This run uses the ASAP7 PDK with modified .lib files. The gates' delay, capacitance and power values were changed, so the results differ from those of the original ASAP7. The other PDK files (.lef, .gds, wire RC) are unchanged.

[src/rtl/ps2_pkg.sv]
// Shared definitions for the PS/2 host transmitter and its line filters:
// FSM states, error codes, common command bytes and the frame parity helper.
package ps2_pkg;

  typedef enum logic [2:0] {
    StIdle,
    StInhibit,
    StReq,
    StShift,
    StWaitIdle,
    StFail
  } ps2_state_e;

  localparam logic [1:0] ERR_NONE    = 2'b00;
  localparam logic [1:0] ERR_TIMEOUT = 2'b01;
  localparam logic [1:0] ERR_NACK    = 2'b10;

  localparam logic [7:0] PS2_CMD_SET_LED = 8'hED;
  localparam logic [7:0] PS2_CMD_ENABLE  = 8'hF4;
  localparam logic [7:0] PS2_CMD_RESET   = 8'hFF;

  // PS/2 frames carry odd parity over the eight data bits.
  function automatic logic odd_parity(input logic [7:0] b);
    return ~^b;
  endfunction

endpackage

[src/rtl/ps2_line_filter.sv]
// Conditions one raw open-drain PS/2 line: 2-FF synchronizer, FilterLen-sample
// glitch filter and a one-cycle falling-edge pulse aligned with the filtered level.
module ps2_line_filter #(
  parameter int unsigned FilterLen = 4
) (
  input  logic clk_i,
  input  logic rst_ni,
  input  logic clr_i,
  input  logic line_i,
  output logic level_o,
  output logic fall_o
);

  localparam int unsigned CntW = (FilterLen > 1) ? $clog2(FilterLen) : 1;

  logic            sync1_q, sync2_q;
  logic            filt_q, filt_d;
  logic            fall_q, fall_d;
  logic [CntW-1:0] cnt_q, cnt_d;

  always_comb begin
    filt_d = filt_q;
    cnt_d  = '0;
    if (clr_i) begin
      // Restart from the current synchronized level without reporting an edge.
      filt_d = sync2_q;
    end else if (sync2_q != filt_q) begin
      if (cnt_q == CntW'(FilterLen - 1)) begin
        filt_d = sync2_q;
      end else begin
        cnt_d = cnt_q + 1'b1;
      end
    end
    fall_d = filt_q & ~filt_d & ~clr_i;
  end

  always_ff @(posedge clk_i) begin
    if (!rst_ni) begin
      sync1_q <= 1'b1;
      sync2_q <= 1'b1;
      filt_q  <= 1'b1;
      fall_q  <= 1'b0;
      cnt_q   <= '0;
    end else begin
      sync1_q <= line_i;
      sync2_q <= sync1_q;
      filt_q  <= filt_d;
      fall_q  <= fall_d;
      cnt_q   <= cnt_d;
    end
  end

  assign level_o = filt_q;
  assign fall_o  = fall_q;

endmodule

[src/rtl/ps2_host_tx.sv]
// Host-to-device PS/2 command transmitter: inhibit, request, shift 8 data bits plus
// parity and stop on device clock falls, then check ACK. PS2_TX_RETRY_EN enables retries.
module ps2_host_tx
  import ps2_pkg::*;
#(
  parameter int unsigned INHIBIT_CYCLES = 10000,
  parameter int unsigned TIMEOUT_CYCLES = 1500000,
  parameter int unsigned FILTER_LEN     = 4,
  parameter int unsigned MAX_RETRY      = 2
) (
  input  logic       clk,
  input  logic       rstn,
  input  logic       tx_valid,
  input  logic [7:0] tx_data,
  output logic       tx_ready,
  output logic       busy,
  output logic       done,
  output logic       err,
  output logic [1:0] err_code,
  input  logic       ps2_clk_i,
  input  logic       ps2_data_i,
  output logic       ps2_clk_oe,
  output logic       ps2_data_oe
);

  localparam int unsigned CntMax = (INHIBIT_CYCLES > TIMEOUT_CYCLES) ? INHIBIT_CYCLES
                                                                     : TIMEOUT_CYCLES;
  localparam int unsigned CntW   = $clog2(CntMax + 1);
`ifdef PS2_TX_RETRY_EN
  localparam int unsigned RetryLimit = MAX_RETRY;
`else
  localparam int unsigned RetryLimit = 0;
`endif
  localparam int unsigned RetryW = $clog2(MAX_RETRY + 2);

  ps2_state_e        state_q, state_d;
  logic [7:0]        data_q, data_d;
  logic              par_q, par_d;
  logic [3:0]        bit_n_q, bit_n_d;
  logic [CntW-1:0]   cnt_q, cnt_d;
  logic [RetryW-1:0] retry_q, retry_d;
  logic              tx_ready_q, tx_ready_d;
  logic              busy_q, busy_d;
  logic              done_q, done_d;
  logic              err_q, err_d;
  logic [1:0]        err_code_q, err_code_d;
  logic              clk_oe_q, clk_oe_d;
  logic              data_oe_q, data_oe_d;

  logic       clk_level, clk_fall, data_level, data_fall, filt_clr;
  logic       timeout, fail;
  logic [1:0] fail_code;

  assign filt_clr = (state_q == StIdle);
  assign timeout  = (cnt_q == CntW'(TIMEOUT_CYCLES - 1));

  ps2_line_filter #(
    .FilterLen(FILTER_LEN)
  ) u_clk_filter (
    .clk_i  (clk),
    .rst_ni (rstn),
    .clr_i  (filt_clr),
    .line_i (ps2_clk_i),
    .level_o(clk_level),
    .fall_o (clk_fall)
  );

  ps2_line_filter #(
    .FilterLen(FILTER_LEN)
  ) u_data_filter (
    .clk_i  (clk),
    .rst_ni (rstn),
    .clr_i  (filt_clr),
    .line_i (ps2_data_i),
    .level_o(data_level),
    .fall_o (data_fall)
  );

  always_comb begin
    state_d    = state_q;
    data_d     = data_q;
    par_d      = par_q;
    bit_n_d    = bit_n_q;
    cnt_d      = cnt_q;
    retry_d    = retry_q;
    clk_oe_d   = 1'b0;
    data_oe_d  = data_oe_q;
    done_d     = 1'b0;
    err_d      = 1'b0;
    err_code_d = err_code_q;
    fail       = 1'b0;
    fail_code  = ERR_NONE;

    unique case (state_q)
      StIdle: begin
        data_oe_d = 1'b0;
        cnt_d     = '0;
        bit_n_d   = '0;
        if (tx_valid) begin
          data_d     = tx_data;
          par_d      = odd_parity(tx_data);
          retry_d    = '0;
          err_code_d = ERR_NONE;
          clk_oe_d   = 1'b1;
          state_d    = StInhibit;
        end
      end
      StInhibit: begin
        clk_oe_d  = 1'b1;
        data_oe_d = 1'b0;
        if (cnt_q == CntW'(INHIBIT_CYCLES - 1)) begin
          // Clock stays pulled for the first REQ cycle while data drops for the start bit.
          cnt_d     = '0;
          data_oe_d = 1'b1;
          state_d   = StReq;
        end else begin
          cnt_d = cnt_q + 1'b1;
        end
      end
      StReq: begin
        data_oe_d = 1'b1;
        if (timeout) begin
          fail      = 1'b1;
          fail_code = ERR_TIMEOUT;
        end else begin
          cnt_d = cnt_q + 1'b1;
          if (clk_fall) begin
            data_oe_d = ~data_q[0];
            bit_n_d   = 4'd2;
            state_d   = StShift;
          end
        end
      end
      StShift: begin
        if (timeout) begin
          fail      = 1'b1;
          fail_code = ERR_TIMEOUT;
        end else begin
          cnt_d = cnt_q + 1'b1;
          if (clk_fall) begin
            bit_n_d = bit_n_q + 1'b1;
            if (bit_n_q <= 4'd8) begin
              data_oe_d = ~data_q[3'(bit_n_q - 4'd1)];
            end else if (bit_n_q == 4'd9) begin
              data_oe_d = ~par_q;
            end else if (bit_n_q == 4'd10) begin
              data_oe_d = 1'b0;
            end else begin
              data_oe_d = 1'b0;
              if (data_level) begin
                fail      = 1'b1;
                fail_code = ERR_NACK;
              end else begin
                state_d = StWaitIdle;
              end
            end
          end
        end
      end
      StWaitIdle: begin
        data_oe_d = 1'b0;
        if (timeout) begin
          fail      = 1'b1;
          fail_code = ERR_TIMEOUT;
        end else begin
          cnt_d = cnt_q + 1'b1;
          if (clk_level && data_level && !data_fall) begin
            done_d  = 1'b1;
            state_d = StIdle;
          end
        end
      end
      StFail: begin
        data_oe_d = 1'b0;
        state_d   = StIdle;
      end
      default: begin
        data_oe_d = 1'b0;
        state_d   = StIdle;
      end
    endcase

    if (fail) begin
      clk_oe_d  = 1'b0;
      data_oe_d = 1'b0;
      cnt_d     = '0;
      if (retry_q != RetryW'(RetryLimit)) begin
        retry_d  = retry_q + 1'b1;
        clk_oe_d = 1'b1;
        state_d  = StInhibit;
      end else begin
        err_d      = 1'b1;
        err_code_d = fail_code;
        state_d    = StFail;
      end
    end

    tx_ready_d = (state_d == StIdle);
    busy_d     = (state_d != StIdle);
  end

  always_ff @(posedge clk) begin
    if (!rstn) begin
      state_q    <= StIdle;
      data_q     <= '0;
      par_q      <= 1'b0;
      bit_n_q    <= '0;
      cnt_q      <= '0;
      retry_q    <= '0;
      tx_ready_q <= 1'b1;
      busy_q     <= 1'b0;
      done_q     <= 1'b0;
      err_q      <= 1'b0;
      err_code_q <= ERR_NONE;
      clk_oe_q   <= 1'b0;
      data_oe_q  <= 1'b0;
    end else begin
      state_q    <= state_d;
      data_q     <= data_d;
      par_q      <= par_d;
      bit_n_q    <= bit_n_d;
      cnt_q      <= cnt_d;
      retry_q    <= retry_d;
      tx_ready_q <= tx_ready_d;
      busy_q     <= busy_d;
      done_q     <= done_d;
      err_q      <= err_d;
      err_code_q <= err_code_d;
      clk_oe_q   <= clk_oe_d;
      data_oe_q  <= data_oe_d;
    end
  end

  assign tx_ready    = tx_ready_q;
  assign busy        = busy_q;
  assign done        = done_q;
  assign err         = err_q;
  assign err_code    = err_code_q;
  assign ps2_clk_oe  = clk_oe_q;
  assign ps2_data_oe = data_oe_q;

endmodule

[config.mk]
export PLATFORM = asap7
export DESIGN_NAME = ps2_host_tx
export DESIGN_NICKNAME = d
export VERILOG_FILES = /design/src/rtl/ps2_pkg.sv /design/src/rtl/ps2_line_filter.sv /design/src/rtl/ps2_host_tx.sv
export SDC_FILE = /design/constraint.sdc
export NUM_CORES = 1
export LEC_CHECK = 0
export BC_NLDM_LIB_FILES = /design/modified/asap7sc7p5t_AO_RVT_FF_nldm_211120.lib /design/modified/asap7sc7p5t_INVBUF_RVT_FF_nldm_220122.lib /design/modified/asap7sc7p5t_OA_RVT_FF_nldm_211120.lib /design/modified/asap7sc7p5t_SIMPLE_RVT_FF_nldm_211120.lib /design/modified/asap7sc7p5t_SEQ_RVT_FF_nldm_220123.lib
export BUFFER_PORTS_ARGS = -buffer_cell BUFx2_ASAP7_75t_R
export CAP_MARGIN = 20
export CORE_MARGIN = 1
export CORE_UTILIZATION = 25
export CORNER = BC
export DETAILED_ROUTE_END_ITERATION = 8
export PLACE_DENSITY_LB_ADDON = 0.05
export RECOVER_POWER = 25
export SETUP_SLACK_MARGIN = 15.0
export SLEW_MARGIN = 20
export SYNTH_ARGS = -nofsm -noshare
export SYNTH_HDL_FRONTEND = slang
export SYNTH_HIERARCHICAL = 1
export SYNTH_MINIMUM_KEEP_SIZE = 0
export SYNTH_SLANG_ARGS = --single-unit
[constraint.sdc]
# times in ps, capacitances in fF
create_clock -name clk -period 390 [get_ports clk]
set_input_delay 78 -clock clk [delete_from_list [all_inputs] [get_ports clk]]
set_output_delay 78 -clock clk [all_outputs]
set_load 0.5 [all_outputs]
[asap7_excerpts/config.mk]
# From asap7/config.mk (excerpt)
# The design's config.mk overrides what is set with ?=.
export DONT_USE_CELLS          = *x1p*_ASAP7* *xp*_ASAP7*
export DONT_USE_CELLS          += SDF* ICG*
export IO_PLACER_H             ?= M4
export IO_PLACER_V             ?= M5
export PLACE_DENSITY ?= 0.60
export MIN_ROUTING_LAYER       ?= M2
export MIN_CLK_ROUTING_LAYER   ?= M4
export MAX_ROUTING_LAYER       ?= M7
[asap7_excerpts/tech.lef]
# From asap7/lef/asap7_tech_1x_201209.lef (excerpt)
LAYER M1
  TYPE ROUTING ;
  DIRECTION VERTICAL ;
  PITCH 0.036 ;
  WIDTH 0.018 ;
END M1
LAYER M2
  TYPE ROUTING ;
  DIRECTION HORIZONTAL ;
  WIDTH 0.018 ;
  PITCH 0.045 0.036 ;
END M2
LAYER M3
  TYPE ROUTING ;
  DIRECTION VERTICAL ;
  PITCH 0.036 ;
  WIDTH 0.018 ;
END M3
LAYER M4
  TYPE ROUTING ;
  DIRECTION HORIZONTAL ;
  PITCH 0.048 ;
  WIDTH 0.024 ;
END M4
LAYER M5
  TYPE ROUTING ;
  DIRECTION VERTICAL ;
  PITCH 0.048 ;
  WIDTH 0.024 ;
END M5
LAYER M6
  TYPE ROUTING ;
  DIRECTION HORIZONTAL ;
  PITCH 0.064 ;
  WIDTH 0.032 ;
END M6
LAYER M7
  TYPE ROUTING ;
  DIRECTION VERTICAL ;
  PITCH 0.064 ;
  WIDTH 0.032 ;
  TYPE ROUTING ;
  DIRECTION VERTICAL ;
END M7
# From asap7/lef/asap7sc7p5t_28_R_1x_220121a.lef (excerpt)
SITE asap7sc7p5t
  CLASS CORE ;
  SIZE 0.054 BY 0.270 ;
END asap7sc7p5t
[asap7_excerpts/setRC.tcl]
# From asap7/setRC.tcl (excerpt)
# Resistance in kohm and capacitance in fF, per um of wire. Final timing uses extracted values instead.
set_layer_rc -layer M2 -resistance 4.62311E-02 -capacitance 1.84542E-01
set_layer_rc -layer M3 -resistance 3.63251E-02 -capacitance 1.53955E-01
set_layer_rc -layer M4 -resistance 2.03083E-02 -capacitance 1.89434E-01
set_layer_rc -layer M5 -resistance 1.93005E-02 -capacitance 1.71593E-01
set_layer_rc -layer M6 -resistance 1.18619E-02 -capacitance 1.76146E-01
set_layer_rc -layer M7 -resistance 1.25311E-02 -capacitance 1.47030E-01
set_wire_rc -signal -resistance 3.23151E-02 -capacitance 1.73323E-01
set_wire_rc -clock -resistance 5.13971E-02 -capacitance 1.44549E-01
[asap7_excerpts/modified/cells.lib]
/* modified .lib (not the original values) */
/* An excerpt, not the whole library; the values are the modified ones that the flow read. Cells:
   for some kinds of gate, the type with the most instances after synthesis (run 1). It also covers
   part of the worst setup path after layout (run 1). Delay tables are given for some arcs of that
   path, cut to the rows and columns near its slews and loads. Where several tables fit an arc's
   edges, the slowest sets its delay; tables that set no delay on this path are left out. Further
   tables are examples, with their first few index points only. All files have the units and
   conditions of the first. Everything else is left out. */
/* /design/modified/asap7sc7p5t_AO_RVT_FF_nldm_211120.lib (modified) */
library (asap7sc7p5t_AO_RVT_FF_nldm_211120) {
  delay_model : table_lookup;
  capacitive_load_unit (1,ff);
  leakage_power_unit : "1pW";
  time_unit : "1ps";
  voltage_unit : "1V";
  input_threshold_pct_fall : 50;
  input_threshold_pct_rise : 50;
  nom_voltage : 0.77;
  output_threshold_pct_fall : 50;
  output_threshold_pct_rise : 50;
  slew_lower_threshold_pct_fall : 10;
  slew_lower_threshold_pct_rise : 10;
  slew_upper_threshold_pct_fall : 90;
  slew_upper_threshold_pct_rise : 90;
  lu_table_template (delay_template_7x7_x1) {
    variable_1 : input_net_transition;
    variable_2 : total_output_net_capacitance;
  }
  cell (AO21x1_ASAP7_75t_R) {
    area : 0.08748;
    leakage_power () {
      value : 148.447;
    }
    pin (Y) {
      direction : output;
      function : "(A1 * A2) + (B)";
      max_capacitance : 46.08;
    }
    pin (A1) {
      direction : input;
      capacitance : 0.502206;
      rise_capacitance : 0.502206;
      fall_capacitance : 0.495394;
    }
    pin (A2) {
      direction : input;
      capacitance : 0.51368;
      rise_capacitance : 0.51368;
      fall_capacitance : 0.513541;
    }
    pin (B) {
      direction : input;
      capacitance : 0.513915;
      rise_capacitance : 0.507723;
      fall_capacitance : 0.513915;
    }
  }
  cell (AOI22x1_ASAP7_75t_R) {
    area : 0.1458;
    pin (Y) {
      direction : output;
      function : "(!A1 * !B1) + (!A1 * !B2) + (!A2 * !B1) + (!A2 * !B2)";
      max_capacitance : 46.08;
      timing () {
        related_pin : "A1";
        timing_sense : negative_unate;
        timing_type : combinational;
        when : "(A2 * !B1 * B2)";
        cell_rise (delay_template_7x7_x1) {
          index_1 ("40, 80");
          index_2 ("11.52, 23.04, 46.08");
          values ( \
            "42.9998, 69.1147, 121.422", \
            "54.4034, 80.6315, 132.537" \
          );
        }
      }
    }
    pin (A1) {
      direction : input;
      capacitance : 0.971117;
      rise_capacitance : 0.971117;
      fall_capacitance : 0.957355;
    }
    pin (A2) {
      direction : input;
      capacitance : 1.08132;
      rise_capacitance : 1.08132;
      fall_capacitance : 1.08097;
    }
    pin (B1) {
      direction : input;
      capacitance : 0.893584;
      rise_capacitance : 0.892993;
      fall_capacitance : 0.893584;
    }
    pin (B2) {
      direction : input;
      capacitance : 1.01133;
      rise_capacitance : 0.9995;
      fall_capacitance : 1.01133;
    }
  }
}
/* /design/modified/asap7sc7p5t_INVBUF_RVT_FF_nldm_220122.lib (modified) */
library (asap7sc7p5t_INVBUF_RVT_FF_nldm_211120) {
  lu_table_template (delay_template_7x7_x1) {
    variable_1 : input_net_transition;
    variable_2 : total_output_net_capacitance;
  }
  power_lut_template (power_template_7x7_x1) {
    variable_1 : input_transition_time;
    variable_2 : total_output_net_capacitance;
  }
  cell (BUFx2_ASAP7_75t_R) {
    area : 0.0729;
    leakage_power () {
      value : 191.353;
    }
    pin (Y) {
      direction : output;
      function : "A";
      max_capacitance : 92.16;
      timing () {
        related_pin : "A";
        timing_sense : positive_unate;
        timing_type : combinational;
        cell_rise (delay_template_7x7_x1) {
          index_1 ("5, 10, 20");
          index_2 ("1.44, 2.88");
          values ( \
            "17.7095, 20.9012", \
            "19.8375, 23.021", \
            "23.6086, 26.7723" \
          );
        }
      }
    }
    pin (A) {
      direction : input;
      capacitance : 0.4097;
      rise_capacitance : 0.4097;
      fall_capacitance : 0.409461;
    }
  }
  cell (INVx1_ASAP7_75t_R) {
    area : 0.04374;
    leakage_power () {
      value : 70.1248;
    }
    pin (Y) {
      direction : output;
      function : "!A";
      max_capacitance : 46.08;
      timing () {
        related_pin : "A";
        timing_sense : negative_unate;
        timing_type : combinational;
        cell_rise (delay_template_7x7_x1) {
          index_1 ("5, 10");
          index_2 ("0.72, 1.44");
          values ( \
            "4.99362, 6.89237", \
            "6.41468, 8.50924" \
          );
        }
      }
      internal_power () {
        related_pin : "A";
        rise_power (power_template_7x7_x1) {
          index_1 ("5, 10, 20");
          index_2 ("0.72, 1.44");
          values ( \
            "0.201387, 0.20741", \
            "0.193901, 0.197526", \
            "0.196516, 0.197932" \
          );
        }
      }
    }
    pin (A) {
      direction : input;
      capacitance : 0.540136;
      rise_capacitance : 0.540106;
      fall_capacitance : 0.540136;
    }
  }
}
/* /design/modified/asap7sc7p5t_OA_RVT_FF_nldm_211120.lib (modified) */
library (asap7sc7p5t_OA_RVT_FF_nldm_211120) {
  lu_table_template (delay_template_7x7_x1) {
    variable_1 : input_net_transition;
    variable_2 : total_output_net_capacitance;
  }
  power_lut_template (power_template_7x7_x1) {
    variable_1 : input_transition_time;
    variable_2 : total_output_net_capacitance;
  }
  cell (OA211x2_ASAP7_75t_R) {
    area : 0.11664;
    leakage_power () {
      value : 119.758;
    }
    pin (Y) {
      direction : output;
      function : "(A1 * B * C) + (A2 * B * C)";
      max_capacitance : 92.16;
      timing () {
        related_pin : "A1";
        timing_sense : positive_unate;
        timing_type : combinational;
        cell_rise (delay_template_7x7_x1) {
          index_1 ("5, 10, 20");
          index_2 ("1.44, 2.88");
          values ( \
            "17.6167, 20.2416", \
            "18.9086, 21.4464", \
            "21.396, 23.9954" \
          );
        }
      }
      internal_power () {
        related_pin : "C";
        when : "(!A1 * A2 * B)";
        rise_power (power_template_7x7_x1) {
          index_1 ("5, 10");
          index_2 ("1.44, 2.88");
          values ( \
            "0.425693, 0.436821", \
            "0.421745, 0.432497" \
          );
        }
      }
    }
    pin (A1) {
      direction : input;
      capacitance : 0.449168;
      rise_capacitance : 0.44541;
      fall_capacitance : 0.449168;
    }
    pin (A2) {
      direction : input;
      capacitance : 0.473448;
      rise_capacitance : 0.473156;
      fall_capacitance : 0.473448;
    }
    pin (B) {
      direction : input;
      capacitance : 0.362724;
      rise_capacitance : 0.362724;
      fall_capacitance : 0.357142;
    }
    pin (C) {
      direction : input;
      capacitance : 0.371227;
      rise_capacitance : 0.371227;
      fall_capacitance : 0.364488;
    }
  }
}
/* /design/modified/asap7sc7p5t_SIMPLE_RVT_FF_nldm_211120.lib (modified) */
library (asap7sc7p5t_SIMPLE_RVT_FF_nldm_250407) {
  lu_table_template (delay_template_7x7) {
    variable_1 : input_net_transition;
    variable_2 : total_output_net_capacitance;
  }
  cell (AND3x1_ASAP7_75t_R) {
    area : 0.08748;
    cell_leakage_power : 79.9581;
    leakage_power () {
      value : 79.9581;
    }
    pin (Y) {
      direction : output;
      function : "(A * B * C)";
      max_capacitance : 46.08;
      timing () {
        related_pin : "B";
        timing_sense : positive_unate;
        timing_type : combinational;
        cell_rise (delay_template_7x7) {
          index_1 ("10, 20, 40");
          index_2 ("0.72, 1.44");
          values ( \
            "25.1604, 28.8482", \
            "27.8026, 31.5108", \
            "31.6369, 35.4452" \
          );
        }
      }
    }
    pin (A) {
      direction : input;
      capacitance : 0.496525;
      rise_capacitance : 0.495841;
      fall_capacitance : 0.496525;
    }
    pin (B) {
      direction : input;
      capacitance : 0.46546;
      rise_capacitance : 0.46546;
      fall_capacitance : 0.45697;
    }
    pin (C) {
      direction : input;
      capacitance : 0.490517;
      rise_capacitance : 0.490517;
      fall_capacitance : 0.481443;
    }
  }
  cell (NAND2x1_ASAP7_75t_R) {
    area : 0.08748;
    cell_leakage_power : 119.757;
    leakage_power () {
      value : 119.757;
    }
    pin (Y) {
      direction : output;
      function : "(!A) + (!B)";
      max_capacitance : 46.08;
      timing () {
        related_pin : "A";
        timing_sense : negative_unate;
        timing_type : combinational;
        cell_rise (delay_template_7x7) {
          index_1 ("5, 10, 20");
          index_2 ("0.72, 1.44, 2.88");
          values ( \
            "10.3916, 13.0746, 18.2901", \
            "12.5879, 15.287, 20.5379", \
            "16.4744, 19.6858, 25.1438" \
          );
        }
      }
    }
    pin (A) {
      direction : input;
      capacitance : 1.10056;
      rise_capacitance : 1.10056;
      fall_capacitance : 1.06622;
    }
    pin (B) {
      direction : input;
      capacitance : 1.10216;
      rise_capacitance : 1.10052;
      fall_capacitance : 1.10216;
    }
  }
  cell (NOR2x1_ASAP7_75t_R) {
    area : 0.08748;
    cell_leakage_power : 105.508;
    leakage_power () {
      value : 105.508;
    }
    pin (Y) {
      direction : output;
      function : "(!A * !B)";
      max_capacitance : 46.08;
      timing () {
        related_pin : "A";
        timing_sense : negative_unate;
        timing_type : combinational;
        cell_rise (delay_template_7x7) {
          index_1 ("5, 10, 20");
          index_2 ("0.72, 1.44, 2.88");
          values ( \
            "7.68816, 9.82867, 14.0152", \
            "9.06912, 11.278, 15.4855", \
            "10.8482, 13.4818, 18.157" \
          );
        }
      }
    }
    pin (A) {
      direction : input;
      capacitance : 1.01318;
      rise_capacitance : 0.979058;
      fall_capacitance : 1.01318;
    }
    pin (B) {
      direction : input;
      capacitance : 1.0269;
      rise_capacitance : 1.0269;
      fall_capacitance : 1.02507;
    }
  }
  cell (OR3x1_ASAP7_75t_R) {
    area : 0.08748;
    cell_leakage_power : 130.324;
    leakage_power () {
      value : 130.324;
    }
    pin (Y) {
      direction : output;
      function : "(A) + (B) + (C)";
      max_capacitance : 46.08;
      timing () {
        related_pin : "C";
        timing_sense : positive_unate;
        timing_type : combinational;
        cell_fall (delay_template_7x7) {
          index_1 ("40, 80");
          index_2 ("5.76, 11.52, 23.04");
          values ( \
            "51.2272, 69.0899, 103.833", \
            "56.9231, 74.9472, 109.859" \
          );
        }
      }
    }
    pin (A) {
      direction : input;
      capacitance : 0.529493;
      rise_capacitance : 0.529493;
      fall_capacitance : 0.528498;
    }
    pin (B) {
      direction : input;
      capacitance : 0.496681;
      rise_capacitance : 0.487183;
      fall_capacitance : 0.496681;
    }
    pin (C) {
      direction : input;
      capacitance : 0.523477;
      rise_capacitance : 0.512862;
      fall_capacitance : 0.523477;
    }
  }
  cell (OR4x1_ASAP7_75t_R) {
    area : 0.10206;
    pin (Y) {
      direction : output;
      function : "(A) + (B) + (C) + (D)";
      max_capacitance : 46.08;
      timing () {
        related_pin : "C";
        timing_sense : positive_unate;
        timing_type : combinational;
        cell_rise (delay_template_7x7) {
          index_1 ("80, 160");
          index_2 ("0.72, 1.44");
          values ( \
            "28.2221, 31.0723", \
            "33.4347, 36.531" \
          );
        }
      }
    }
    pin (A) {
      direction : input;
      capacitance : 0.532113;
      rise_capacitance : 0.532113;
      fall_capacitance : 0.530858;
    }
    pin (B) {
      direction : input;
      capacitance : 0.497052;
      rise_capacitance : 0.487737;
      fall_capacitance : 0.497052;
    }
    pin (C) {
      direction : input;
      capacitance : 0.495991;
      rise_capacitance : 0.485729;
      fall_capacitance : 0.495991;
    }
    pin (D) {
      direction : input;
      capacitance : 0.510659;
      rise_capacitance : 0.499503;
      fall_capacitance : 0.510659;
    }
  }
  cell (XNOR2x2_ASAP7_75t_R) {
    area : 0.16038;
    cell_leakage_power : 199.131;
    leakage_power () {
      value : 199.131;
    }
    pin (Y) {
      direction : output;
      function : "(A * B) + (!A * !B)";
      max_capacitance : 92.16;
      timing () {
        related_pin : "A";
        timing_sense : non_unate;
        timing_type : combinational;
        cell_rise (delay_template_7x7) {
          index_1 ("5, 10");
          index_2 ("1.44, 2.88, 5.76");
          values ( \
            "30.6882, 34.044, 40.0688", \
            "32.3982, 35.762, 41.7807" \
          );
        }
      }
    }
    pin (A) {
      direction : input;
      capacitance : 0.85497;
      rise_capacitance : 0.849906;
      fall_capacitance : 0.85497;
    }
    pin (B) {
      direction : input;
      capacitance : 0.801329;
      rise_capacitance : 0.801329;
      fall_capacitance : 0.725391;
    }
  }
}
/* /design/modified/asap7sc7p5t_SEQ_RVT_FF_nldm_220123.lib (modified) */
library (asap7sc7p5t_SEQ_RVT_FF_nldm_220123) {
  lu_table_template (delay_template_7x7) {
    variable_1 : input_net_transition;
    variable_2 : total_output_net_capacitance;
  }
  power_lut_template (passive_power_template_7x1) {
    variable_1 : input_transition_time;
  }
  cell (DFFHQNx1_ASAP7_75t_R) {
    area : 0.2916;
    leakage_power () {
      value : 308.931;
    }
    pin (QN) {
      direction : output;
      function : "IQN";
      max_capacitance : 46.08;
      timing () {
        related_pin : "CLK";
        timing_sense : non_unate;
        timing_type : rising_edge;
        cell_fall (delay_template_7x7) {
          index_1 ("10, 20, 40");
          index_2 ("2.88, 5.76");
          values ( \
            "50.8521, 61.3057", \
            "54.0498, 64.5068", \
            "58.6753, 69.1321" \
          );
        }
      }
    }
    pin (CLK) {
      direction : input;
      capacitance : 0.443708;
      rise_capacitance : 0.439832;
      fall_capacitance : 0.443708;
      internal_power () {
        when : "(!D * !QN)";
        fall_power (passive_power_template_7x1) {
          index_1 ("5, 10");
          values ( \
            "0.956219, 0.9485" \
          );
        }
      }
    }
    pin (D) {
      direction : input;
      capacitance : 0.528147;
      rise_capacitance : 0.528147;
      fall_capacitance : 0.526368;
    }
    ff (IQN,IQNN) {
      clocked_on : "CLK";
      next_state : "!D";
    }
  }
}
The following results are with the modified .lib, not the original.
### Yosys cells after proc, flatten, opt, wreduce, memory -nomap -nowiden

Cells that the tools add are included.

| cells by class | value |
|---|---|
| $add $sub $neg | 6 |
| $mul | 0 |
| divide/modulo/power cells | 0 |
| magnitude comparators | 2 |
| equal/unequal tests | 17 |
| shift operators | 0 |
| mux-type cells | 69 |
| bitwise gates (word level) | 14 |
| reduce and logical (&&, ||, !) cells | 21 |

Operators by type and width:

| cell | number |
|---|---|
| 21-bit one-hot mux with 3 select lines | 1 |
| 21-bit 2-to-1 mux | 2 |
| 3-bit 2-to-1 mux | 14 |
| 2-bit 2-to-1 mux | 14 |
| 1-bit 2-to-1 mux | 27 |
| 21-bit by 1-bit adder with 21-bit output, second input constant | 1 |
| 21-bit by 14-bit == test with 1-bit output, second input constant | 1 |
| 21-bit == test, second input constant | 1 |
| 4-bit 2-to-1 mux | 4 |
| 3-bit one-hot mux with 5 select lines | 1 |
| 4-bit one-hot mux with 3 select lines | 1 |
| 1-bit NOT | 10 |
| 3-bit nonzero test | 3 |
| 4-bit == test, second input constant | 2 |
| 2-bit AND reduction | 4 |
| 4-bit OR reduction | 2 |
| 8-bit XNOR reduction | 1 |
| 2-bit by 1-bit adder with 2-bit output, second input constant | 3 |
| 3-bit by 2-bit == test with 1-bit output, second input constant | 2 |
| 3-bit zero test | 2 |
| 2-bit != test, second input constant | 3 |
| 3-bit OR reduction | 2 |
| 5-bit AND reduction | 1 |
| 4-bit by 1-bit adder with 4-bit output, second input constant | 1 |
| other kinds (17) | 26 |

| word-level totals | value |
|---|---|
| register bits | 59 |
| bits in latches | 0 |
| memory bits (writable) | 0 |
| bits in read-only memories | 0 |
| input bits | 13 |
| output and inout port bits | 8 |
| word-level logic and storage cells | 152 |
| memories kept | 0 |

### Depth between registers and ports, before layout

Gate-level depths: netlist (run 1).

| depth | value |
|---|---|
| word-level depth | 9 |
| depth in mapped cells | 11 |
| depth with buffers taken out | 7 |

### Cells and area by module

Netlist (run 1), hierarchy kept.

By module, submodules not included:

| module | instances | cells an instance | area an instance (um2) | seq. area each (um2) |
|---|---|---|---|---|
| ps2_host_tx | 1 | 344 | 42.472 | 13.705 |
| ps2_line_filter | 2 | 22 | 3.324 | 1.750 |

### Least setup slack after synthesis (run 1)

OpenSTA, ideal clock, no wires.

| timing path | value |
|---|---|
| kind | register to register |
| start point | register, netlist name cnt_q[0] |
| end point | register, netlist name cnt_q[17] |
| setup time | 18.0 ps |
| data arrival time | 317.0 ps |
| required time | 372.0 ps |
| slack | 55.0 ps |
| stages on the path, launching flop included | 11 |
| path buffers | 4 |
| period minus slack after synthesis | 335.0 ps |
| cell sequence | DFFHQNx1 > BUFx6f > OR5x1 > BUFx6f > OR5x1 > OR3x1 > BUFx6f > AO22x2 > BUFx12f > NAND2x2 > AND3x2 |

### Cells and area after synthesis (run 1), for the excerpt's cell types

Cells by type:

| library cell | number | total area (um2) |
|---|---|---|
| DFFHQNx1 | 59 | 17.204 |
| INVx1 | 51 | 2.231 |
| BUFx2 | 30 | 2.187 |
| OA211x2 | 27 | 3.149 |
| NAND2x1 | 22 | 1.925 |
| AND3x1 | 19 | 1.662 |
| OR3x1 | 19 | 1.662 |
| AO21x1 | 16 | 1.400 |
| NOR2x1 | 14 | 1.225 |
| XNOR2x2 | 8 | 1.283 |
| OR4x1 | 6 | 0.612 |
| AOI22x1 | 2 | 0.292 |
| types not in the excerpt (28) | 115 | 14.288 |
| total | 388 | 49.120 |

### Cell delays on the worst setup path of the routed design (run 1)

With extracted wires. A load is pins plus wire; the timer also models wire resistance, so a delay can differ from the table's value at that load.

| start of the path | value |
|---|---|
| kind | register to register |
| clock arrival at the launching flip-flop | 63.5 ps |

Arcs:

| library cell | pins | transitions | input wire delay (ps) | slew at the input (ps) | fanout | load (fF) | arc delay (ps) |
|---|---|---|---|---|---|---|---|
| DFFHQNx1 | CLK -> QN | rise -> fall | 0.0 | 21.8 | 6 | 4.41 | 59.8 |
| OR5x1 | A -> Y | fall -> fall | 0.5 | 39.6 | 2 | 1.16 | 45.8 |
| OR5x1 | D -> Y | fall -> fall | 0.1 | 18.2 | 5 | 4.37 | 59.6 |
| OR3x1 | C -> Y | fall -> fall | 0.4 | 41.0 | 11 | 7.41 | 55.9 |
| AOI22x1 | A1 -> Y | fall -> rise | 0.3 | 56.0 | 22 | 17.45 | 58.6 |
| OR4x1 | C -> Y | rise -> rise | 6.2 | 106.8 | 1 | 0.52 | 29.1 |
| AND3x1 | B -> Y | rise -> rise | 0.0 | 10.1 | 1 | 0.57 | 24.4 |

| at the end point | value |
|---|---|
| data arrival time | 404.3 ps |
| required time | 442.8 ps |
| slack | 38.6 ps |

The following results are with the modified .lib, not the original.
==> run metrics, run 1 <==
vias per inst 6.41; Routability Congestion around 0.52; vias in the first global route approximately 3000; power per cell area 12300 nW/um^2; part of the cycle the worst path needs 90.1%; number of warnings issued by yosys 34; dominant combinational cell family by area after synthesis simple AND/OR/NAND/NOR gates; Final Setup Violations 0; Critical Setup Path Class flop to flop; full die area 257 sq um; worst slack at placement 37.0 ps; max_cap viols 0; R2R depth 6; leading area contributor after synthesis DFFHQNx1; number of detailed-routing iterations run before antenna repair 3; fraction of post-synthesis cell area in the top cell type by area 35.0%; number of resized instances in the post-cts repair step 0; synthesized-area fraction occupied by adder cells 0%; post-route setup slack between 30 and 40 ps; effective utilization at floorplan roughly a quarter; Worst-Skew Late Latency 64 ps; clock sink count 59; M3 Track Usage GR 8.51%; post-detail-place hpwl 717 microns; achievable frequency between 2 and 3 GHz; ranking of synthesized cells by instance count 59 x DFFHQNx1, 51 x INVx1, 30 x BUFx2; TritonCTS clock tree done; remaining routing DRC violations 0; time the final worst path needs with I/O delays and setup 351 ps; Max IR drop VDD 2.43 mV; largest net degree at the start of global routing 23; IO Port Bufs 20; hold violation count in the final report 0; sequential element share of the synthesized area 35.0%; Min-Delay Startpoint rstn; status completed; synthesized cell area 49.1 sq um; critical register-to-register path endpoint cnt_q[8]; antenna fix cells 0; All-Layer GR Usage 4.89%; xor-xnor portion of the synthesized cell area under 10%; wire per inst between 2 and 2.5 microns; actual slew at the worst max-slew pin ~110 ps; level count of the clock H-tree 3; Post-synth ARST share 0%; wire length reported by the detailed router 989 microns; required time of the critical path 443 ps; CTS root buffer BUFx4; leading post-synthesis cells by cell area DFFHQNx1 35%, OA211x2 6.4%, INVx1 4.5%; beginning of the worst register-to-register path cnt_q[0]; core box area around 190 sq um; Die Y 16.0 microns; Worst R2R Setup Slack 39 ps; number of instances in the synthesized netlist 388; unrepaired setup endpoints after global routing no; Max clock buf depth 2; first-pass GRT wire length 1570 microns; most utilized layer in the global route result M2; Worst Skew 3.79 ps; endpoint class of the critical path flop; Die Span X approximately 16 microns; worst hold-check path type input port to flop; initial detailed-routing violation count 76; critical path data arrival time 404 ps; count of hold buffers inserted by post-cts repair 0; total number of vias 3142; Clock transition at path regs about 22 ps; io pins 21; number of buffers inserted during clock tree synthesis 9; cell depth of the worst hold path 2; routing usage on M2 11.9%; number of pins exceeding their max-slew limit in the final report 0; Worst Hold Path EP u_clk_filter/sync2_q; cell with the most instances after synthesis DFFHQNx1; M4 track demand over resource in global routing about 2.2%; final-layout fill cell count ~910; Compound-Gate Fraction of Synth Area 23.1%; number of different library cells in the post-synthesis netlist 40; Lkg Pwr about 54 nW; DRT antenna net count 0; total negative slack 0 ps; Post-synth top flop DFFHQNx1; Site Rows 51; net count after synthesis 401; share of final-layout standard cells stronger than drive strength 1 35.1%; post-layout net count 396; Avg Cell Area, Syn 0.127 sq um; Area growth syn-to-layout 6.03%; register bit total from synthesis 59; setup fix buffers added after clock tree synthesis 0; headroom to the max-slew limit 66.6%; startpoint type of the worst setup path flop; Remaining Overflow, GRT 0; simple logic cell fraction of the synthesized area 26.1%; critical path fanouts, max 22
[cell usage in the layout (no fill, tap or decap), types with 3 or more instances in the layout]
master / n
AND4x1: 7
AO21x1: 16
OR4x1: 6
OA21x2: 15
INVx3: 5
BUFx2: 23
AO31x2: 4
XNOR2x2: 8
NAND2x1: 22
DFFHQNx1: 59
OR3x1: 19
OR5x1: 7
OA31x2: 4
OR2x2: 11
AND5x1: 4
INVx1: 51
AOI211x1: 3
AND3x1: 19
AND2x2: 13
BUFx4: 9
AND3x2: 3
OAI21x1: 11
AND2x4: 4
OA211x2: 27
AOI21x1: 3
NOR2x1: 14
[report_power, final]
| group | total (W) | internal, W | switching, W |
|---|---|---|---|
| clock | 0.000269 | 0.000187 | 0.0000820 |
| sequential | 0.000310 | 0.000306 | 0.00000453 |
| combinational | 0.0000591 | 0.0000407 | 0.0000183 |
| total | 0.000639 | 0.000534 | 0.000105 |
[cell type report]
type                    instances  area (sq um)  area share [%]
flip-flops and latches         59          17.2            33.0
inverters                      52          2.29            4.40
repair buffers                 24          1.76            3.39
clock buffers                  11          1.39            2.66
multi-input cells             237          26.1            50.1
clock inverters                 5         0.365           0.700
well taps                     102          2.97            5.71
[cells by family (layout without fill, tap and decap cells)]
kind of cell / after synthesis / count (layout)
buffers and inverters: 92 / 92
and+or+nand+nor: 134 / 134
AOI/OAI and AO/OA: 91 / 91
DFF: 59 / 59
xor gates and xnor gates: 12 / 12
[routing by layer]
layer  up-vias  routed length (microns)
M7           -                        0
M6           0                        0
M5           0                       21
M4          22                       45
M3          70                      443
M2        1743                      479
M1        1307                        -
[stage by stage]
stage / power (W) / util [%] / hold slack [ps] / instance area [sq um] / instances
global route: 0.000656 / 27.0 / 25.5 / 52.1 / 490
global placement: 0.000382 / 26.2 / 37.6 / 50.4 / 474
floorplan: 0.000379 / - / 36.9 / 49.1 / 388
finish: 0.000639 / 27.0 / 32.6 / 52.1 / 490
detailed placement: 0.000382 / 26.2 / 37.5 / 50.4 / 474
CTS: 0.000645 / 27.1 / 28.3 / 52.1 / 490
[how the worst max path moves through the flow]
| stage | endpoint | slack (ps) | start | cells past startpoint |
|---|---|---|---|---|
| floorplan | cnt_q[17] | 55 | cnt_q[0] | 10 |
| global placement | cnt_q[2] | 41 | cnt_q[0] | 6 |
| detailed placement | cnt_q[2] | 37 | cnt_q[0] | 6 |
| CTS | cnt_q[8] | 39 | cnt_q[0] | 6 |
| global route | cnt_q[8] | 23 | cnt_q[0] | 6 |
| finish | cnt_q[8] | 39 | cnt_q[0] | 6 |
[worst max-delay path, stage by stage (launching register included)]
cell and delay (ps):
DFFHQNx1 60, OR5x1 46, OR5x1 60, OR3x1 56, AOI22x1 59, OR4x1 29, AND3x1 24
[sequential cells by signal, summed over array words and instances, names as in the netlist, 2 cells and up]
signal / flops
state_q: 3
bit_n_q: 4
u_clk_filter/cnt_q: 2
err_code: 2
retry_q: 2
u_data_filter/cnt_q: 2
data_q: 8
cnt_q: 21
Power figures use the tool's default switching activity.
==> run 2: changes to the inputs <==
--- a/config.mk
+++ b/config.mk
@@ -12,6 +12,7 @@
 export CORE_UTILIZATION = 25
 export CORNER = BC
 export DETAILED_ROUTE_END_ITERATION = 8
+export MAX_ROUTING_LAYER = M5
 export PLACE_DENSITY_LB_ADDON = 0.05
 export RECOVER_POWER = 25
 export SETUP_SLACK_MARGIN = 15.0
The following results are with the modified .lib, not the original.
==> run 2 against run 1 <==
  * Critical path depth did not move
  * Clock-buffer cell count rose by 4
  * Via count fell by 0.48%
  * Sequential cell count did not move
  * Sequential share of layout area fell by 0.40 points
  * Global-route usage rose by 1.5 points
  * Setup slack improved by 2.6 ps
  * Cell count did not move
  * Sequential power barely moved
  * Power rose by 19%
  * Critical path type unchanged
  * Largest cell class unchanged
  * Highest routed layer unchanged
==> run metrics, run 2 (synthesized netlist as in run 1, its figures left out) <==
status completed; effective utilization at floorplan 25.5% (unchanged); share of final-layout standard cells stronger than drive strength 1 35.1% (unchanged); level count of the clock H-tree 3 (unchanged); cell depth of the worst hold path 2 (unchanged); beginning of the worst register-to-register path cnt_q[0]; number of detailed-routing iterations run before antenna repair 3 (unchanged); post-layout net count 396 (unchanged); endpoint class of the critical path flop; time the final worst path needs with I/O delays and setup 349 ps (-2.64 ps); IO Port Bufs 20 (unchanged); footprint of the flip-flops and latches 17.2 sq um (unchanged); worst hold-check path type input port to flop; Max IR drop VDD 4.27 mV (+76%); required time of the critical path 442 ps (about the same); critical register-to-register path endpoint cnt_q[7]; Clock transition at path regs 22 ps (about the same); number of pins exceeding their max-slew limit in the final report 0 (unchanged); final-layout fill cell count 892 (-1.8%); total number of vias 3127 (-0.48%); Lkg Pwr 56.0 nW (+2.9%); vias per inst 6.38 (-0.48%); footprint of the multi-input gates 26.1 sq um (unchanged); peak per-stage delay on the critical path 59 ps (about the same); Routability Congestion 0.558 (+7.8%); vias in the first global route 2993 (+1.3%); R2R depth 6 (unchanged); Worst Skew 3.31 ps (-0.477 ps); power per cell area 14500 nW/um^2 (+18%); worst slack at placement 38.2 ps (+1.27 ps); largest reg by FF count cnt_q; antenna fix cells 0 (unchanged); Worst Hold Path EP u_clk_filter/sync2_q; All-Layer GR Usage 6.36% (+1.5 points); max reg flops 21 (unchanged); critical path fanouts, max 22 (unchanged); Max clock buf depth 2 (unchanged); Die Span X 16.0 microns (unchanged); setup fix buffers added after clock tree synthesis 0 (unchanged); Min-Delay Startpoint rstn; remaining routing DRC violations 0 (unchanged); post-route setup slack 41.2 ps (+2.64 ps); core box area 193 sq um (unchanged); count of hold buffers inserted by post-cts repair 0 (unchanged); clock sink count 59 (unchanged); max_cap viols 0 (unchanged); Worst-Skew Late Latency 63 ps (about the same); TritonCTS clock tree done; startpoint type of the worst setup path flop; initial detailed-routing violation count 41 (-46%); unrepaired setup endpoints after global routing no; achievable frequency 2.87 GHz (+0.76%); headroom to the max-slew limit 66.9% (+0.34 points); CTS root buffer BUFx4; registers with the highest flip-flop counts cnt_q (21), data_q (8), bit_n_q (4); wire per inst 2.00 microns (-0.71%); critical path data arrival time 401 ps (-3 ps); first-pass GRT wire length 1580 microns (+0.45%); total negative slack 0 ps (unchanged); most common library cell in the layout ignoring fill and taps DFFHQNx1; DRT antenna net count 0 (unchanged); Final Setup Violations 0 (unchanged); number of resized instances in the post-cts repair step 0 (unchanged); part of the cycle the worst path needs 89.4% (-0.68 points); Area growth syn-to-layout 7.33%; Die Y 16.0 microns (unchanged); post-detail-place hpwl 711 microns (-0.86%); full die area 257 sq um (unchanged); actual slew at the worst max-slew pin 106 ps (-1.10 ps); worst-path cell with the longest stage delay DFFHQNx1; io pins 21 (unchanged); highest-count cells in the layout ignoring fill and taps 59 x DFFHQNx1, 51 x INVx1, 27 x OA211x2; number of buffers inserted during clock tree synthesis 9 (unchanged); wire length reported by the detailed router 982 microns (-0.71%); Site Rows 51 (unchanged); Remaining Overflow, GRT 0 (unchanged); Worst R2R Setup Slack 41 ps (+3 ps); hold violation count in the final report 0 (unchanged); largest net degree at the start of global routing 23 (unchanged); Cell Chain, Critical Path OR5x1 -> OR5x1 -> OR3x1 -> AOI22x1 -> OR3x1 -> AND3x1; Critical Setup Path Class flop to flop
run 2: critical path, delay by kind of cell, from the launching register on:
family           cells  cell delay [ps]
AO/OA/AOI/OAI        1               58
AND/OR/NAND/NOR      5              213
flip-flops           1               59
run 2: power by group:
group           total, W  internal (W)  switching [W]  leakage [nW]
clock network   0.000394      0.000311      0.0000825          4.63
logic          0.0000590     0.0000407      0.0000183          32.0
registers       0.000310      0.000306     0.00000447          19.4
run 2: final cells by class:
cell class,count,area share (%)
Multi-Input combinational cell,237,49.5
Sequential cell,59,32.6
Tap cell,102,5.64
Clock buffer,15,4.40
Inverter,52,4.34
Timing Repair Buffer,24,3.35
Clock inverter,1,0.138
run 2: routing by layer:
layer,routed length (microns),part of all wire [%],GRT usage (%),up-vias
M7,0,0,-,-
M3,443,45,8.69,70
M4,41,4.2,1.94,23
M1,-,-,-,1306
M2,475,48,11.9,1728
M6,0,0,-,0
M5,22,2.2,1.43,0
run 2: stage by stage:
step	utilization, %	cells	total power, W	instance area [sq um]	hold slack [ps]
finish	27.4	490	0.000763	52.7	32.4
global route	27.4	490	0.000779	52.7	27.3
CTS	27.4	490	0.000770	52.8	28.9
detailed placement	26.2	474	0.000382	50.4	37.5
global placement	26.2	474	0.000382	50.4	37.6
floorplan	-	388	0.000379	49.1	36.9
run 2: worst max-delay path by stage:
stage	from	depth (start not counted)	slack [ps]	endpoint
after floorplan	cnt_q[0]	10	55	cnt_q[17]
after global placement	cnt_q[0]	6	41	cnt_q[2]
after detailed placement	cnt_q[0]	6	38	cnt_q[2]
after CTS	cnt_q[0]	6	41	cnt_q[7]
after global routing	cnt_q[0]	6	26	cnt_q[7]
final	cnt_q[0]	6	41	cnt_q[7]
==> run 3: changes to the inputs <==
--- a/config.mk
+++ b/config.mk
@@ -6,12 +6,12 @@
 export NUM_CORES = 1
 export LEC_CHECK = 0
 export BC_NLDM_LIB_FILES = /design/modified/asap7sc7p5t_AO_RVT_FF_nldm_211120.lib /design/modified/asap7sc7p5t_INVBUF_RVT_FF_nldm_220122.lib /design/modified/asap7sc7p5t_OA_RVT_FF_nldm_211120.lib /design/modified/asap7sc7p5t_SIMPLE_RVT_FF_nldm_211120.lib /design/modified/asap7sc7p5t_SEQ_RVT_FF_nldm_220123.lib
-export BUFFER_PORTS_ARGS = -buffer_cell BUFx2_ASAP7_75t_R
 export CAP_MARGIN = 20
 export CORE_MARGIN = 1
 export CORE_UTILIZATION = 25
 export CORNER = BC
 export DETAILED_ROUTE_END_ITERATION = 8
+export DONT_BUFFER_PORTS = 1
 export MAX_ROUTING_LAYER = M5
 export PLACE_DENSITY_LB_ADDON = 0.05
 export RECOVER_POWER = 25
The following results are with the modified .lib, not the original.
==> run 3 against run 2 <==
  * Critical path depth unchanged
  * Clock power decreased by 7.4%
  * Cell count decreased by 4.3%
  * Sequential cell count unchanged
  * First-iteration DRC count increased by 51%
  * Routed wire length decreased by 1.4%
  * Hold slack got worse by 24 ps
  * Power decreased by 5.0%
==> run metrics, run 3 (synthesized netlist as in run 1, its figures left out) <==
largest net degree at the start of global routing 28 (+22%); utilization of the core after routing 26.5% (-0.84 points); time the final worst path needs with I/O delays and setup 333 ps (-15.7 ps); power per cell area 14200 nW/um^2 (-2.0%); TritonCTS clock tree done; M4 track demand over resource in global routing 2.04% (+0.11 points); required time of the critical path 442 ps (about the same); most common library cell in the layout ignoring fill and taps DFFHQNx1; Lkg Pwr 53.7 nW (-4.2%); initial detailed-routing violation count 62 (+51%); Critical Setup Path Class flop to flop; vias in the first global route 2848 (-4.8%); number of detailed-routing iterations run before antenna repair 4 (+1); unrepaired setup endpoints after global routing no; post-detail-place hpwl 706 microns (-0.73%); most utilized layer in the global route result M2; worst-path cell with the longest stage delay DFFHQNx1; core box area 193 sq um (unchanged); Worst Skew 3.99 ps (+0.675 ps); count of hold buffers inserted by post-cts repair 0 (unchanged); Max clock buf depth 2 (unchanged); critical path data arrival time 386 ps (-15 ps); number of resized instances in the post-cts repair step 0 (unchanged); Clock transition at path regs 21 ps (about the same); setup fix buffers added after clock tree synthesis 0 (unchanged); startpoint type of the worst setup path flop; registers with the highest flip-flop counts cnt_q (21), data_q (8), bit_n_q (4); worst hold-check path type input port to flop; Routability Congestion 0.564 (+1.2%); Final Setup Violations 0 (unchanged); worst path bufs/invs 0 (unchanged); part of the cycle the worst path needs 85.4% (-4.0 points); DRT antenna net count 0 (unchanged); full die area 257 sq um (unchanged); Worst-Skew Late Latency 64 ps (about the same); number of pins exceeding their max-slew limit in the final report 0 (unchanged); antenna fix cells 0 (unchanged); actual slew at the worst max-slew pin 161 ps (+55.1 ps); Area growth syn-to-layout 4.04%; max_cap viols 0 (unchanged); max reg flops 21 (unchanged); Die Y 16.0 microns (unchanged); peak per-stage delay on the critical path 60 ps (about the same); share of final-layout standard cells stronger than drive strength 1 31.3% (-3.7 points); remaining routing DRC violations 0 (unchanged); level count of the clock H-tree 3 (unchanged); wire length reported by the detailed router 968 microns (-1.4%); hold violation count in the final report 0 (unchanged); status completed; routing usage on M2 11.4% (-0.59 points); Worst R2R Setup Slack 57 ps (+16 ps); Max IR drop VDD 3.67 mV (-14%); Remaining Overflow, GRT 0 (unchanged); CTS root buffer BUFx4; Cell Chain, Critical Path OR5x1 -> OR5x1 -> OR4x1 -> AOI22x1 -> OR4x1 -> AND3x1; largest reg by FF count cnt_q; endpoint class of the critical path flop; highest-count cells in the layout ignoring fill and taps 59 x DFFHQNx1, 51 x INVx1, 27 x OA211x2; headroom to the max-slew limit 49.7% (-17 points); vias per inst 6.47 (+1.4%); first-pass GRT wire length 1510 microns (-4.2%); Site Rows 51 (unchanged); io pins 21 (unchanged); critical path fanouts, max 22 (unchanged); IO Port Bufs 0 (-100%); achievable frequency 3.00 GHz (+4.7%); total number of vias 3034 (-3.0%); effective utilization at floorplan 25.5% (unchanged); Die Span X 16.0 microns (unchanged); wire per inst 2.06 microns (+3.0%); category of cells accounting for the largest share of critical-path delay simple AND/OR/NAND/NOR gates; number of buffers inserted during clock tree synthesis 9 (unchanged); All-Layer GR Usage 6.18% (-0.18 points); total negative slack 0 ps (unchanged); clock sink count 59 (unchanged); M3 Track Usage GR 8.52% (-0.16 points); post-layout total power 0.000725 W (-5.0%); post-layout net count 375 (-5.3%)
-- run 3: cell count changes in the layout (fill, tap and decap cells not counted), sizes merged --
cell	change
INV	+2
BUF	-23
-- run 3: stage by stage --
stage,hold slack [ps],cell area (sq um),setup WS (ps),cells
global placement,37.2,48.8,62.0,453
detailed placement,37.5,48.8,57.2,453
finish,8.03,51.1,56.9,469
floorplan,36.9,49.1,55.0,388
CTS,4.13,51.1,59.7,469
global route,2.48,51.1,44.8,469
-- run 3: cell type report --
| cell class | count | area [sq um] |
|---|---|---|
| fillers | 869 | 141 |
| clock inverters | 3 | 0.262 |
| clock buffers | 13 | 2.03 |
| inverters | 52 | 2.29 |
| repair buffers | 3 | 0.248 |
| well taps | 102 | 2.97 |
| flip-flops and latches | 59 | 17.2 |
| multi-input cells | 237 | 26.1 |
-- run 3: worst register-to-register path: cells and delay by family, from the launching register on --
family / cells / stage delay (ps)
AO/OA/AOI/OAI: 1 / 48
AND/OR/NAND/NOR: 5 / 214
flip-flops: 1 / 60
-- run 3: metal layers --
metal	vias up	wire length (microns)
M7	-	0
M2	1674	464
M6	0	0
M4	16	44
M3	78	435
M5	0	23
M1	1266	-
-- run 3: worst paths after layout --
path / startpoint / to / depth (start not counted)
worst max-delay path: cnt_q[0] / cnt_q[8] / 6
worst min-delay path: rstn / u_clk_filter/sync2_q / 1
worst max register to register: cnt_q[0] / cnt_q[8] / 6
worst min register to register: u_clk_filter/sync1_q / u_clk_filter/sync2_q / 1
-- run 3: where the power goes --
group	switching (W)	total [W]	internal (W)	leakage, nW
clock	0.0000856	0.000365	0.000279	4.37
sequential	0.00000451	0.000310	0.000306	19.4
combinational	0.0000153	0.0000499	0.0000345	29.9
total	0.000105	0.000725	0.000619	53.7
